[src/rtl/uart_apb_echo_master.sv]
// APB master that enables the UART, polls STATUS and echoes every received byte
// back through TXDATA via a small FIFO. Optional macro: UART_ECHO_UPCASE_EN (upcase a..z on push).
module uart_apb_echo_master #(
   parameter int unsigned FIFO_DEPTH = 8,
   parameter logic [31:0] BASE_ADDR  = 32'h0000_0000,
   parameter int unsigned POLL_GAP   = 4
) (
   input  logic                        PCLK,
   input  logic                        PRESET,
   input  logic                        run,
   output logic [31:0]                 PADDR,
   output logic                        PSEL,
   output logic                        PENABLE,
   output logic                        PWRITE,
   output logic [31:0]                 PWDATA,
   input  logic [31:0]                 PRDATA,
   input  logic                        PREADY,
   output logic [$clog2(FIFO_DEPTH):0] fifo_count,
   output logic [7:0]                  err_count,
   output logic [7:0]                  drop_count
);

   localparam int AW = $clog2(FIFO_DEPTH);
   localparam int GW = (POLL_GAP > 1) ? $clog2(POLL_GAP) : 1;
   localparam logic [AW:0]   FULL_CNT = (AW+1)'(FIFO_DEPTH);
   localparam logic [GW-1:0] GAP_LAST = GW'(POLL_GAP - 1);

   localparam logic [31:0] OFS_CTRL   = 32'h0000_0000;
   localparam logic [31:0] OFS_STATUS = 32'h0000_0004;
   localparam logic [31:0] OFS_TXDATA = 32'h0000_0008;
   localparam logic [31:0] OFS_RXDATA = 32'h0000_000C;

   typedef enum logic [2:0] {INIT_WR, POLL_RD, DECIDE, RX_RD, TX_WR, GAP} state_t;
   typedef enum logic [1:0] {PH_IDLE, PH_SETUP, PH_ACCESS} phase_t;

   state_t state_q, state_d;
   phase_t phase_q, phase_d;

   logic          tx_busy_q, rx_valid_q, rx_err_q;
   logic [GW-1:0] gap_cnt;
   logic [7:0]    mem [FIFO_DEPTH];
   logic [AW-1:0] wr_ptr, rd_ptr;
   logic [AW:0]   count_q;
   logic          fifo_full, fifo_empty, done;

   logic          load, write_d, cap_status, push, pop, err_inc, drop_inc;
   logic [31:0]   addr_d, wdata_d;
   logic [7:0]    push_byte;

   logic          unused_prdata;
   assign unused_prdata = ^PRDATA[31:8];

   function automatic logic [7:0] echo_byte(input logic [7:0] b);
`ifdef UART_ECHO_UPCASE_EN
      if (b >= 8'h61 && b <= 8'h7A) return b - 8'h20;
`endif
      return b;
   endfunction

   assign PSEL       = (phase_q != PH_IDLE);
   assign PENABLE    = (phase_q == PH_ACCESS);
   assign done       = (phase_q == PH_ACCESS) && PREADY;
   assign fifo_full  = (count_q == FULL_CNT);
   assign fifo_empty = (count_q == '0);
   assign fifo_count = count_q;
   assign push_byte  = echo_byte(PRDATA[7:0]);

   always_ff @(posedge PCLK) begin
      if (PRESET) begin
         state_q <= INIT_WR;
         phase_q <= PH_IDLE;
      end else begin
         state_q <= state_d;
         phase_q <= phase_d;
      end
   end

   // Each transfer state walks IDLE -> SETUP -> ACCESS; RX/TX enter at SETUP
   // because DECIDE already provides the idle cycle after the STATUS read.
   always_comb begin
      state_d    = state_q;
      phase_d    = phase_q;
      load       = 1'b0;
      addr_d     = '0;
      write_d    = 1'b0;
      wdata_d    = '0;
      cap_status = 1'b0;
      push       = 1'b0;
      pop        = 1'b0;
      err_inc    = 1'b0;
      drop_inc   = 1'b0;
      if (phase_q == PH_SETUP) phase_d = PH_ACCESS;
      case (state_q)
         INIT_WR: begin
            if (phase_q == PH_IDLE) begin
               phase_d = PH_SETUP;
               load    = 1'b1;
               addr_d  = BASE_ADDR + OFS_CTRL;
               write_d = 1'b1;
               wdata_d = 32'h0000_0003;
            end else if (done) begin
               state_d = POLL_RD;
               phase_d = PH_IDLE;
            end
         end
         POLL_RD: begin
            if (phase_q == PH_IDLE) begin
               if (run) begin
                  phase_d = PH_SETUP;
                  load    = 1'b1;
                  addr_d  = BASE_ADDR + OFS_STATUS;
               end
            end else if (done) begin
               cap_status = 1'b1;
               state_d    = DECIDE;
               phase_d    = PH_IDLE;
            end
         end
         DECIDE: begin
            if (rx_valid_q) begin
               state_d = RX_RD;
               phase_d = PH_SETUP;
               load    = 1'b1;
               addr_d  = BASE_ADDR + OFS_RXDATA;
            end else if (!fifo_empty && !tx_busy_q) begin
               state_d = TX_WR;
               phase_d = PH_SETUP;
               load    = 1'b1;
               addr_d  = BASE_ADDR + OFS_TXDATA;
               write_d = 1'b1;
               wdata_d = {24'h0, mem[rd_ptr]};
            end else if (POLL_GAP == 0) begin
               state_d = POLL_RD;
            end else begin
               state_d = GAP;
            end
         end
         RX_RD: begin
            if (done) begin
               if (rx_err_q)       err_inc  = 1'b1;
               else if (fifo_full) drop_inc = 1'b1;
               else                push     = 1'b1;
               state_d = POLL_RD;
               phase_d = PH_IDLE;
            end
         end
         TX_WR: begin
            if (done) begin
               pop     = 1'b1;
               state_d = POLL_RD;
               phase_d = PH_IDLE;
            end
         end
         GAP: begin
            if (gap_cnt == GAP_LAST) state_d = POLL_RD;
         end
         default: begin
            state_d = INIT_WR;
            phase_d = PH_IDLE;
         end
      endcase
   end

   always_ff @(posedge PCLK) begin
      if (PRESET) begin
         PADDR      <= '0;
         PWRITE     <= 1'b0;
         PWDATA     <= '0;
         tx_busy_q  <= 1'b0;
         rx_valid_q <= 1'b0;
         rx_err_q   <= 1'b0;
         gap_cnt    <= '0;
         wr_ptr     <= '0;
         rd_ptr     <= '0;
         count_q    <= '0;
         err_count  <= '0;
         drop_count <= '0;
      end else begin
         if (load) begin
            PADDR  <= addr_d;
            PWRITE <= write_d;
            PWDATA <= wdata_d;
         end
         if (cap_status) begin
            tx_busy_q  <= PRDATA[0];
            rx_valid_q <= PRDATA[3];
            rx_err_q   <= PRDATA[4];
         end
         gap_cnt <= (state_q == GAP) ? gap_cnt + 1'b1 : '0;
         if (push) begin
            wr_ptr  <= wr_ptr + 1'b1;
            count_q <= count_q + 1'b1;
         end
         if (pop) begin
            rd_ptr  <= rd_ptr + 1'b1;
            count_q <= count_q - 1'b1;
         end
         if (err_inc && err_count != 8'hFF)   err_count  <= err_count + 8'd1;
         if (drop_inc && drop_count != 8'hFF) drop_count <= drop_count + 8'd1;
      end
   end

   always_ff @(posedge PCLK) begin
      if (push) mem[wr_ptr] <= push_byte;
   end

endmodule

[config.mk]
export PLATFORM = ihp-sg13g2
export DESIGN_NAME = uart_apb_echo_master
export DESIGN_NICKNAME = d
export VERILOG_FILES = /design/src/rtl/uart_apb_echo_master.sv
export SDC_FILE = /design/constraint.sdc
export NUM_CORES = 1
export LEC_CHECK = 0
export BUFFER_PORTS_ARGS = -buffer_cell sg13g2_buf_2
export CAP_MARGIN = 0
export CORE_UTILIZATION = 50
export CTS_CLUSTER_DIAMETER = 80
export DETAILED_ROUTE_END_ITERATION = 7
export PLACE_DENSITY_LB_ADDON = 0.3
export SLEW_MARGIN = 20
export SYNTH_ARGS = -nofsm -noshare
export SYNTH_HDL_FRONTEND = slang
export SYNTH_SLANG_ARGS = --single-unit
export TNS_END_PERCENT = 5
[constraint.sdc]
create_clock -name PCLK -period 1.4 [get_ports PCLK]
set_input_delay 0.28 -clock PCLK [delete_from_list [all_inputs] [get_ports PCLK]]
set_output_delay 0.28 -clock PCLK [all_outputs]
set_load 0.03 [all_outputs]
==> results of run 1 <==
cell families after synthesis:
logic type,share of synthesized area
flip-flops,0.536
AND/OR/NAND/NOR,0.131
multiplexers,0.184
AO/OA/AOI/OAI,0.0369
other,0.00139
XOR/XNOR,0.0265
buffers and inverters,0.0837
metal layers:
layer,global-route usage,vias to the layer above
Metal1,-,2143
Metal2,0.210,1748
Metal3,0.119,51
Metal4,0.00379,0
Metal5,0,-
final cells by class:
type | instances | area (um2) | area share
multi-input combinational | 289 | 3950 | 0.294
timing repair buffer | 97 | 967 | 0.0721
clock buffer | 49 | 1500 | 0.112
tie | 168 | 1220 | 0.0908
clock inverter | 14 | 76.2 | 0.00568
inverter | 21 | 114 | 0.00852
sequential | 114 | 5590 | 0.417
sequential cells by signal, indices dropped and copies added (netlist names), named ones only:
name	flops
rx_valid_q	1
rd_ptr	3
tx_busy_q	1
PWRITE	1
fifo_count	4
state_q	3
wr_ptr	3
PWDATA	8
err_count	8
rx_err_q	1
drop_count	8
mem	64
phase_q	2
gap_cnt	2
PADDR	2
cell usage in the layout, fill, tap and decap left out, types with 2 or more instances in the layout:
cell and n:
nand3_1 13, and3_1 7, nor2b_1 5, buf_4 4, dfrbpq_2 4, buf_16 16
a221oi_1 3, nand3b_1 3, buf_2 48, mux2_1 72, nor2_1 29, tiehi 114
nor3_1 11, nand2b_1 11, buf_1 36, o21ai_1 13, nor3_2 3, and2_1 6
xnor2_1 11, buf_8 42, dfrbpq_1 110, and4_1 2, a22oi_1 3, a21oi_1 18
nor4_1 9, tielo 54, nand2_1 24, nor4_2 5, or2_1 4, xor2_1 8
mux4_1 16, nand4_1 8, inv_1 35
worst max-delay path: stages, from the launching register on:
cell	delay (ns)
dfrbpq_1	0.21
nand3b_1	0.16
nor2_2	0.11
nand3b_1	0.10
buf_2	0.11
nor4_2	0.17
buf_8	0.14
mux2_1	0.16
power breakdown:
group | internal (mW) | switching [mW]
clock | 3.41 | 1.34
combinational | 0.0823 | 0.268
sequential | 4.46 | 0.0165
stage by stage:
stage / hold WS (ns) / utilization
floorplan: 0.266 / -
global placement: 0.282 / 0.585
finish: 0.0940 / 0.666
CTS: 0.0779 / 0.664
detailed placement: 0.282 / 0.585
global route: 0.0734 / 0.666
worst min path at each step:
stage / startpoint / endpoint / cells after the start
2_1_floorplan: gap_cnt[0]$_SDFF_PP0_ / gap_cnt[0]$_SDFF_PP0_ / 1
3_3_place_gp: gap_cnt[0]$_SDFF_PP0_ / gap_cnt[0]$_SDFF_PP0_ / 1
3_5_place_dp: gap_cnt[0]$_SDFF_PP0_ / gap_cnt[0]$_SDFF_PP0_ / 1
4_1_cts: PRESET / state_q[0]$_SDFFE_PP0P_ / 2
5_1_grt: PRESET / state_q[0]$_SDFFE_PP0P_ / 2
6_report: PRESET / state_q[0]$_SDFFE_PP0P_ / 2
cell usage after synthesis, drive strengths merged, types with 7 or more instances:
cell / n
nor4: 14
and3: 7
dfrbpq: 114
inv: 21
xnor2: 11
nor2: 30
a21oi: 19
nand2: 25
nand4: 8
mux2: 72
nor3: 14
nand3: 13
buf: 90
o21ai: 13
nand2b: 11
xor2: 8
mux4: 16
what timing repair did:
action                     in CTS  in global routing
setup endpoints to repair       0                 51
setup buffers                   0                  5
gates resized for setup         0                  5
==> impl_metrics.csv, run 1 <==
group,metric,value,unit
timing,post-route-min-period,1.29,ns
routing,viasPerCell,5.24,
clock_network,path_clk_slew,0.02,ns
synthesis,yosys_warnings,1,
global_routing,antenna_found_initial,0,
cells_and_area,fill_cells,899,
job,maxCapViolCount,0,
clock_network,numCtsBuffers,49,
synthesis,netlist_area,0.0104,mm2
worst_setup_path,crit_end,"mem[6][5]$_DFFE_PP_",
cells_and_area,syn_to_final_growth,28.9,%
power_and_ir_drop,p_leak,520,nW
synthesis,ys_seq_area_frac,0.536,
worst_setup_path,worst_setup_path_start_kind,"flip-flop",
placement,place_congestion,0.458,
power_and_ir_drop,finalPower,9.58,mW
synthesis,avgSynthCellArea,20.2,um2
worst_hold_path,worst_hold_path_type,"in2reg",
routing,drt_iter0_markers,234,
worst_setup_path,rr_endpoint,"mem[6][5]$_DFFE_PP_",
worst_setup_path,crit_fanout,8,
timing,clock.fmax,773,MHz
timing,drv_slew,0,
timing,tns,0,ns
clock_network,clock_sinks,114,
synthesis,synth.distinct_cells,36,
worst_setup_path,path_class,"reg2reg",
placement,place_area,0.0118,mm2
routing,avgRoutedWirePerCell,25.0,um
worst_setup_path,end_kind,"flip-flop",
placement,port-buffer-count,44,
floorplan,row_count,37,
status,failed_checks,"fanout limit",
cells_and_area,final_cells,752,
global_routing,grt_util_all_layers,0.0806,
floorplan,die_h,179,um
timing,setup_viol,0,
placement,dp_cells,684,
floorplan,die_area,0.0321,mm2
floorplan,boundaryPins,123,
routing,routedLengthmetal2,10.7,mm
cells_and_area,n_antenna_cell,0,
routing,vias,3942,
routing,highest_layer,"Metal4",
global_routing,grt_start_max_net_pins,17,
synthesis,synth_area_leaders,"dfrbpq_1 54%, mux2_1 13%, mux4_1 5.9%, buf_1 5.2%, nor2_1 2.0%",
power_and_ir_drop,p_per_area,713,mW/mm2
synthesis,synth-main-ff-cell,"dfrbpq_1",
floorplan,core_area,0.0201,mm2
routing,drc,0,
clock_network,cts_buffer_depth,3,
synthesis,synth_seq_cells,114,
worst_setup_path,r2r_slack,0.11,ns
timing,max_slew.worst_pin.slew,0.309,ns
routing,drt-total-wl,18.8,mm
synthesis,syn_inst,516,
clock_network,cts_hold_buf,0,
timing,fin_worst_skew,0.00850,ns
timing,fin_crit_sh,0.924,
power_and_ir_drop,peakVddDrop,0.00808,V
floorplan,initial_core_util,0.517,
routing,ant_nets,0,
synthesis,synth_top_area_cell,"dfrbpq_1",
placement,pre_cts_ws,-0.0484,ns
worst_setup_path,arrival,1.53,ns
cells_and_area,drive_above_1_share,0.166,
cells_and_area,nNetsFinal,776,
global_routing,first_global_vias,4283,
timing,worst_slack,0.106,ns
synthesis,synth_top_area_frac,0.536,
status,status,"finished, violations left",
worst_setup_path,required,1.64,ns
clock_network,ctsRootBufferMaster,"buf_8",
routing,wl_metal4,444,um
routing,dr_wl_metal3,7.64,mm
clock_network,cts_max_level,5,
timing,drv_fanout,1,
global_routing,grt_first_pass_wirelength,29.6,mm
timing,max_slew_margin,0.877,
worst_setup_path,r2r_start,"state_q[2]$_SDFFE_PP0P_",
cells_and_area,postLayoutCellArea,0.0134,mm2
routing,dr.pass1.iters,4,
placement,place_hpwl,13.5,mm
floorplan,n_tap_cell,0,
clock_network,clock_latency,0.36,ns
floorplan,die-width,179,um
global_routing,gr-total-overflow,0,
worst_setup_path,r2r_cells,7,
worst_setup_path,crit_start,"state_q[2]$_SDFFE_PP0P_",
clock_network,cts_tree,"built",
timing,hold_viol,0,
No activity file was read; power rests on OpenSTA's default activity.
==> run 2: changes to the inputs <==
Settings changed: CORE_MARGIN set to 25.
Clock period 1.4 ns to 1.3 ns, I/O delays scaled along.
==> run 2 against run 1 <==
Compared with the run above: the run still ends with fanout limit unresolved; final cell count did not move; global-route usage shrank 1.4 points; clock skew decreased by 0.00069 ns; routed wire length is 1.3% lower; hold slack worse by 0.017 ns; clock power increased by 7.2%; final area shrank 0.18%; critical path depth is 1 higher; flip-flop and latch count unchanged; critical path type unchanged; largest power group unchanged.
==> impl_metrics.csv, run 2 (synthesis results as in run 1) <==
group,metric,value,unit
worst_setup_path,required,1.54,ns
timing,post-route-min-period,1.24,ns
timing,worst_slack,0.0572,ns
clock_network,clock_latency,0.37,ns
worst_setup_path,r2r_slack,0.06,ns
timing,setup_viol,0,
clock_network,clock_sinks,114,
timing,max_slew.worst_pin.slew,0.313,ns
worst_hold_path,worstHoldStart,"PRESET",
timing,max_slew_margin,0.875,
timing,drv_slew,0,
status,failed_checks,"fanout limit",
worst_hold_path,worst_hold_path_type,"in2reg",
timing,clock.fmax,805,MHz
timing,rsz0062_at_grt,"true",
routing,vias,3941,
clock_network,cts_max_level,5,
power_and_ir_drop,power_frac_clock,0.495,
floorplan,die_area,0.0378,mm2
worst_setup_path,path_class,"reg2reg",
clock_network,cts_hold_buf,0,
placement,port-buffer-count,44,
routing,drc,0,
routing,dr.pass1.iters,4,
global_routing,antenna_found_initial,0,
global_routing,gr-total-overflow,0,
cells_and_area,top_register,"mem",
placement,pre_cts_ws,-0.103,ns
floorplan,boundaryPins,123,
cells_and_area,drive_above_1_share,0.165,
routing,viasPerCell,5.24,
cells_and_area,syn_to_final_growth,28.7,%
power_and_ir_drop,internal-power,8.56,mW
worst_setup_path,slowest_stage,"or3_1",
worst_hold_path,min_path_cells,2,
floorplan,die_h,194,um
clock_network,ctsRootBufferMaster,"buf_8",
worst_setup_path,crit_path_max_incr_delay,0.20,ns
placement,place_hpwl,13.8,mm
floorplan,row_count,37,
power_and_ir_drop,swShare,0.167,
worst_setup_path,path_buf_inv,3,
cells_and_area,n_antenna_cell,0,
worst_hold_path,hold_end,"rx_err_q$_SDFFE_PP0P_",
routing,drt-total-wl,18.5,mm
worst_setup_path,crit_family,"simple AND/OR/NAND/NOR gates",
clock_network,cts_buffer_depth,3,
floorplan,initial_core_util,0.519,
job,maxCapViolCount,0,
global_routing,grt_start_max_net_pins,17,
global_routing,grt_util_all_layers,0.0666,
floorplan,die-width,194,um
routing,ant_nets,0,
timing,fin_worst_skew,0.00781,ns
floorplan,core_area,0.0201,mm2
timing,hold_viol,0,
timing,fin_crit_sh,0.956,
worst_setup_path,crit_path_frequent_cell,"buf_1",
power_and_ir_drop,finalPower,10.3,mW
cells_and_area,largest_reg_flops,64,
floorplan,n_tap_cell,0,
worst_setup_path,end_kind,"flip-flop",
worst_setup_path,rr_endpoint,"err_count[7]$_SDFFE_PP0P_",
timing,drv_fanout,1,
worst_setup_path,worst_setup_path_start_kind,"flip-flop",
clock_network,path_clk_slew,0.02,ns
power_and_ir_drop,peakVddDrop,0.00606,V
power_and_ir_drop,p_sw,1.72,mW
cells_and_area,final_cell_mix,"114 x dfrbpq_1, 114 x tiehi, 72 x mux2_1",
cells_and_area,fill_cells,883,
worst_setup_path,path_cells,"nand3b_1 -> buf_4 -> buf_1 -> or3_1 -> nor3_2 -> buf_1 -> nand3_1 -> a21oi_1",
cells_and_area,nNetsFinal,776,
routing,drt_iter0_markers,212,
routing,avgRoutedWirePerCell,24.6,um
clock_network,numCtsBuffers,49,
worst_setup_path,arrival,1.48,ns
power_and_ir_drop,p_leak,519,nW
placement,place_congestion,0.549,
status,status,"finished, violations left",
power_and_ir_drop,seqPwrFrac,0.469,
power_and_ir_drop,power_frac_comb,0.036,
global_routing,first_global_vias,4148,
worst_setup_path,crit_fanout,5,
power_and_ir_drop,p_per_area,767,mW/mm2
worst_setup_path,r2r_cells,8,
worst_setup_path,r2r_start,"phase_q[0]$_SDFF_PP0_",
global_routing,grt_first_pass_wirelength,28.3,mm
clock_network,cts_tree,"built",
## run 2: changes by cell type in the layout (fill, tap and decap cells not counted), moves of 2 or more
| cell | previous run | this run |
|---|---|---|
| dfrbpq_1 | 110 | 114 |
| dfrbpq_2 | 4 | 0 |
| buf_1 | 36 | 34 |
| buf_2 | 48 | 50 |
| buf_4 | 4 | 6 |
| buf_8 | 42 | 40 |
## run 2: metrics by stage
| stage | hold WS [ns] | instances | area, um2 | TNS (ns) | utilization |
|---|---|---|---|---|---|
| 2_1_floorplan | 0.266 | 682 | 11600 | 0 | - |
| 3_3_place_gp | 0.279 | 687 | 11800 | -1.89 | 0.587 |
| 3_5_place_dp | 0.284 | 687 | 11800 | -2.68 | 0.587 |
| 4_1_cts | 0.0604 | 750 | 13400 | 0 | 0.666 |
| 5_1_grt | 0.0586 | 752 | 13400 | -0.0996 | 0.667 |
| 6_report | 0.0770 | 752 | 13400 | 0 | 0.667 |
## run 2: cell type report
class | instances | area, um2 | area share
clock buffer | 49 | 1500 | 0.112
clock inverter | 14 | 76.2 | 0.00569
inverter | 21 | 114 | 0.00853
multi-input combinational | 289 | 3950 | 0.295
sequential | 114 | 5580 | 0.417
tie | 168 | 1220 | 0.0910
timing repair buffer | 97 | 953 | 0.0711
## run 2: power by group through the flow
stage	Sequential, mW	Clock, mW	Combinational (mW)
finish	4.81	5.09	0.371
global route	4.82	5.33	0.409
CTS	4.81	5.12	0.348
detailed placement	4.85	0	0.346
global placement	4.85	0	0.339
floorplan	4.87	0	0.284
## run 2: timing repair
item	CTS	global route
setup endpoints to repair	0	64
resized for setup	0	2
setup buffers	0	2
## run 2: worst max-delay path by stage
stage / start / to / slack (ns) / depth (start not counted)
final: phase_q[0]$_SDFF_PP0_ / err_count[7]$_SDFFE_PP0P_ / 0.06 / 8
after global routing: phase_q[0]$_SDFF_PP0_ / err_count[7]$_SDFFE_PP0P_ / -0.03 / 8
after CTS: phase_q[0]$_SDFF_PP0_ / err_count[5]$_SDFFE_PP0P_ / 0.02 / 7
after detailed placement: PREADY / err_count[5]$_SDFFE_PP0P_ / -0.10 / 8
after global placement: PREADY / err_count[1]$_SDFFE_PP0P_ / -0.07 / 8
after floorplan: fifo_count[0]$_SDFFE_PP0P_ / mem[2][0]$_DFFE_PP_ / 0.03 / 7
## run 2: per-layer routing
layer | global-route usage | part of all wire | wire, um | up-vias
Metal3 | 0.101 | 0.43 | 8040 | 47
Metal4 | 0.000598 | 0.012 | 219 | 0
Metal5 | 0 | 0 | 0 | -
Metal2 | 0.173 | 0.55 | 10300 | 1767
Metal1 | - | - | - | 2127
==> run 3: changes to the inputs <==
Settings changed: CAP_MARGIN 0 to 15, RECOVER_POWER set to 50.
==> run 3 against run 2 <==
Compared with the run above: the flow still finishes with violations (fanout limit); register-to-register slack about the same; via count about the same; final cell count unchanged; flip-flop and latch count unchanged; global-route usage unchanged; critical path type unchanged; largest power group unchanged.
==> impl_metrics.csv, run 3 (synthesis results as in run 1) <==
group,metric,value,unit
worst_setup_path,arrival,1.48,ns
timing,clock.fmax,804,MHz
power_and_ir_drop,p_leak,518,nW
floorplan,boundaryPins,123,
worst_hold_path,worstHoldStart,"PRESET",
cells_and_area,drive_above_1_share,0.125,
worst_setup_path,path_class,"reg2reg",
clock_network,cts_buffer_depth,3,
timing,fin_worst_skew,0.00777,ns
cells_and_area,fill_cells,901,
cells_and_area,n_antenna_cell,0,
floorplan,die_area,0.0378,mm2
power_and_ir_drop,peakVddDrop,0.00606,V
global_routing,grt_util_all_layers,0.0666,
timing,hold_viol,0,
timing,post-route-min-period,1.24,ns
job,maxCapViolCount,0,
cells_and_area,register_area,0.00558,mm2
global_routing,first_global_vias,4148,
timing,worst_slack,0.0556,ns
placement,dp_cells,687,
global_routing,grt_first_pass_wirelength,28.3,mm
clock_network,clock_latency,0.37,ns
timing,drv_slew,0,
worst_setup_path,r2r_start,"phase_q[0]$_SDFF_PP0_",
routing,viasPerCell,5.24,
floorplan,initial_core_util,0.519,
clock_network,ctsRootBufferMaster,"buf_8",
cells_and_area,final_cell_mix,"114 x dfrbpq_1, 114 x tiehi, 72 x mux2_1",
global_routing,gr-total-overflow,0,
routing,ant_nets,0,
cells_and_area,final_cells,752,
worst_setup_path,crit_start,"phase_q[0]$_SDFF_PP0_",
placement,port-buffer-count,44,
cells_and_area,top_register,"mem",
worst_setup_path,worst_setup_path_start_kind,"flip-flop",
global_routing,grt_start_max_net_pins,17,
timing,setup_viol,0,
clock_network,cts_hold_buf,0,
worst_setup_path,crit_fanout,5,
clock_network,cts_max_level,5,
routing,avgRoutedWirePerCell,24.6,um
floorplan,core_area,0.0201,mm2
timing,rsz0062_at_grt,"true",
global_routing,antenna_found_initial,0,
clock_network,cts_tree,"built",
routing,dr.pass1.iters,4,
worst_hold_path,worst_hold_path_type,"in2reg",
clock_network,clock_sinks,114,
cells_and_area,nNetsFinal,776,
routing,vias,3944,
worst_setup_path,end_kind,"flip-flop",
status,status,"finished, violations left",
worst_setup_path,required,1.54,ns
routing,drt-total-wl,18.5,mm
placement,pre_cts_ws,-0.103,ns
floorplan,n_tap_cell,0,
timing,drv_fanout,1,
placement,place_congestion,0.549,
timing,max_slew.worst_pin.slew,0.313,ns
floorplan,die_h,194,um
timing,fin_crit_sh,0.957,
clock_network,path_clk_slew,0.02,ns
floorplan,die-width,194,um
timing,max_slew_margin,0.875,
floorplan,row_count,37,
status,failed_checks,"fanout limit",
cells_and_area,multi_input_area,0.00395,mm2
clock_network,numCtsBuffers,49,
power_and_ir_drop,p_per_area,769,mW/mm2
placement,place_hpwl,13.8,mm
cells_and_area,largest_reg_flops,64,
routing,drc,0,
routing,drt_iter0_markers,196,
cells_and_area,syn_to_final_growth,28.2,%
-- run 3: cell count changes in the layout (fill, tap and decap cells not counted) --
cell | before | now
buf_1 | 34 | 64
buf_2 | 50 | 20
-- run 3: critical path, stage by stage, from the launching register on --
cell and delay [ns]:
dfrbpq_1 0.17, nand3b_1 0.10, buf_4 0.10, buf_1 0.11, or3_1 0.20, nor3_2 0.17
buf_1 0.11, nand3_1 0.08, a21oi_1 0.08
-- run 3: stage by stage --
stage / cell area (um2) / total power, mW / setup TNS (ns) / hold slack (ns) / util
3_3_place_gp: 11800 / 5.19 / -1.89 / 0.279 / 0.587
4_1_cts: 13400 / 10.3 / 0 / 0.0604 / 0.666
3_5_place_dp: 11800 / 5.20 / -2.68 / 0.284 / 0.587
6_report: 13300 / 10.3 / 0 / 0.0777 / 0.665
5_1_grt: 13300 / 10.5 / -0.0993 / 0.0586 / 0.665
2_1_floorplan: 11600 / 5.15 / 0 / 0.266 / -
-- run 3: power by group --
| group | switching [mW] | internal [mW] |
|---|---|---|
| registers | 0.0120 | 4.80 |
| logic | 0.288 | 0.0792 |
| clock network | 1.41 | 3.67 |
-- run 3: final timing paths --
check,to,slack (ns),depth (start not counted)
setup / recovery,err_count[7]$_SDFFE_PP0P_,0.06,8
hold / removal,rx_err_q$_SDFFE_PP0P_,0.08,2
setup reg to reg,err_count[7]$_SDFFE_PP0P_,0.06,8
hold reg to reg,PADDR[2]$_SDFFE_PP0P_,0.29,2
-- run 3: routing by layer --
layer,vias to the layer above,wire (um),track usage
Metal1,2128,-,-
Metal2,1760,10100,0.173
Metal3,56,8000,0.101
Metal4,0,338,0.000598
Metal5,-,0,0
-- run 3: cell type report --
class,instances,share of cell area
tie,168,0.0914
multi-input combinational,289,0.296
timing repair buffer,97,0.0673
clock buffer,49,0.113
sequential,114,0.419
clock inverter,14,0.00571
inverter,21,0.00857
-- run 3: what timing repair did --
| action | 4_1_cts | 5_1_grt |
|---|---|---|
| endpoints found under the setup margin | 0 | 64 |
| endpoints found under the hold margin | 0 | 0 |
| resized for setup | 0 | 2 |
| setup buffers | 0 | 2 |
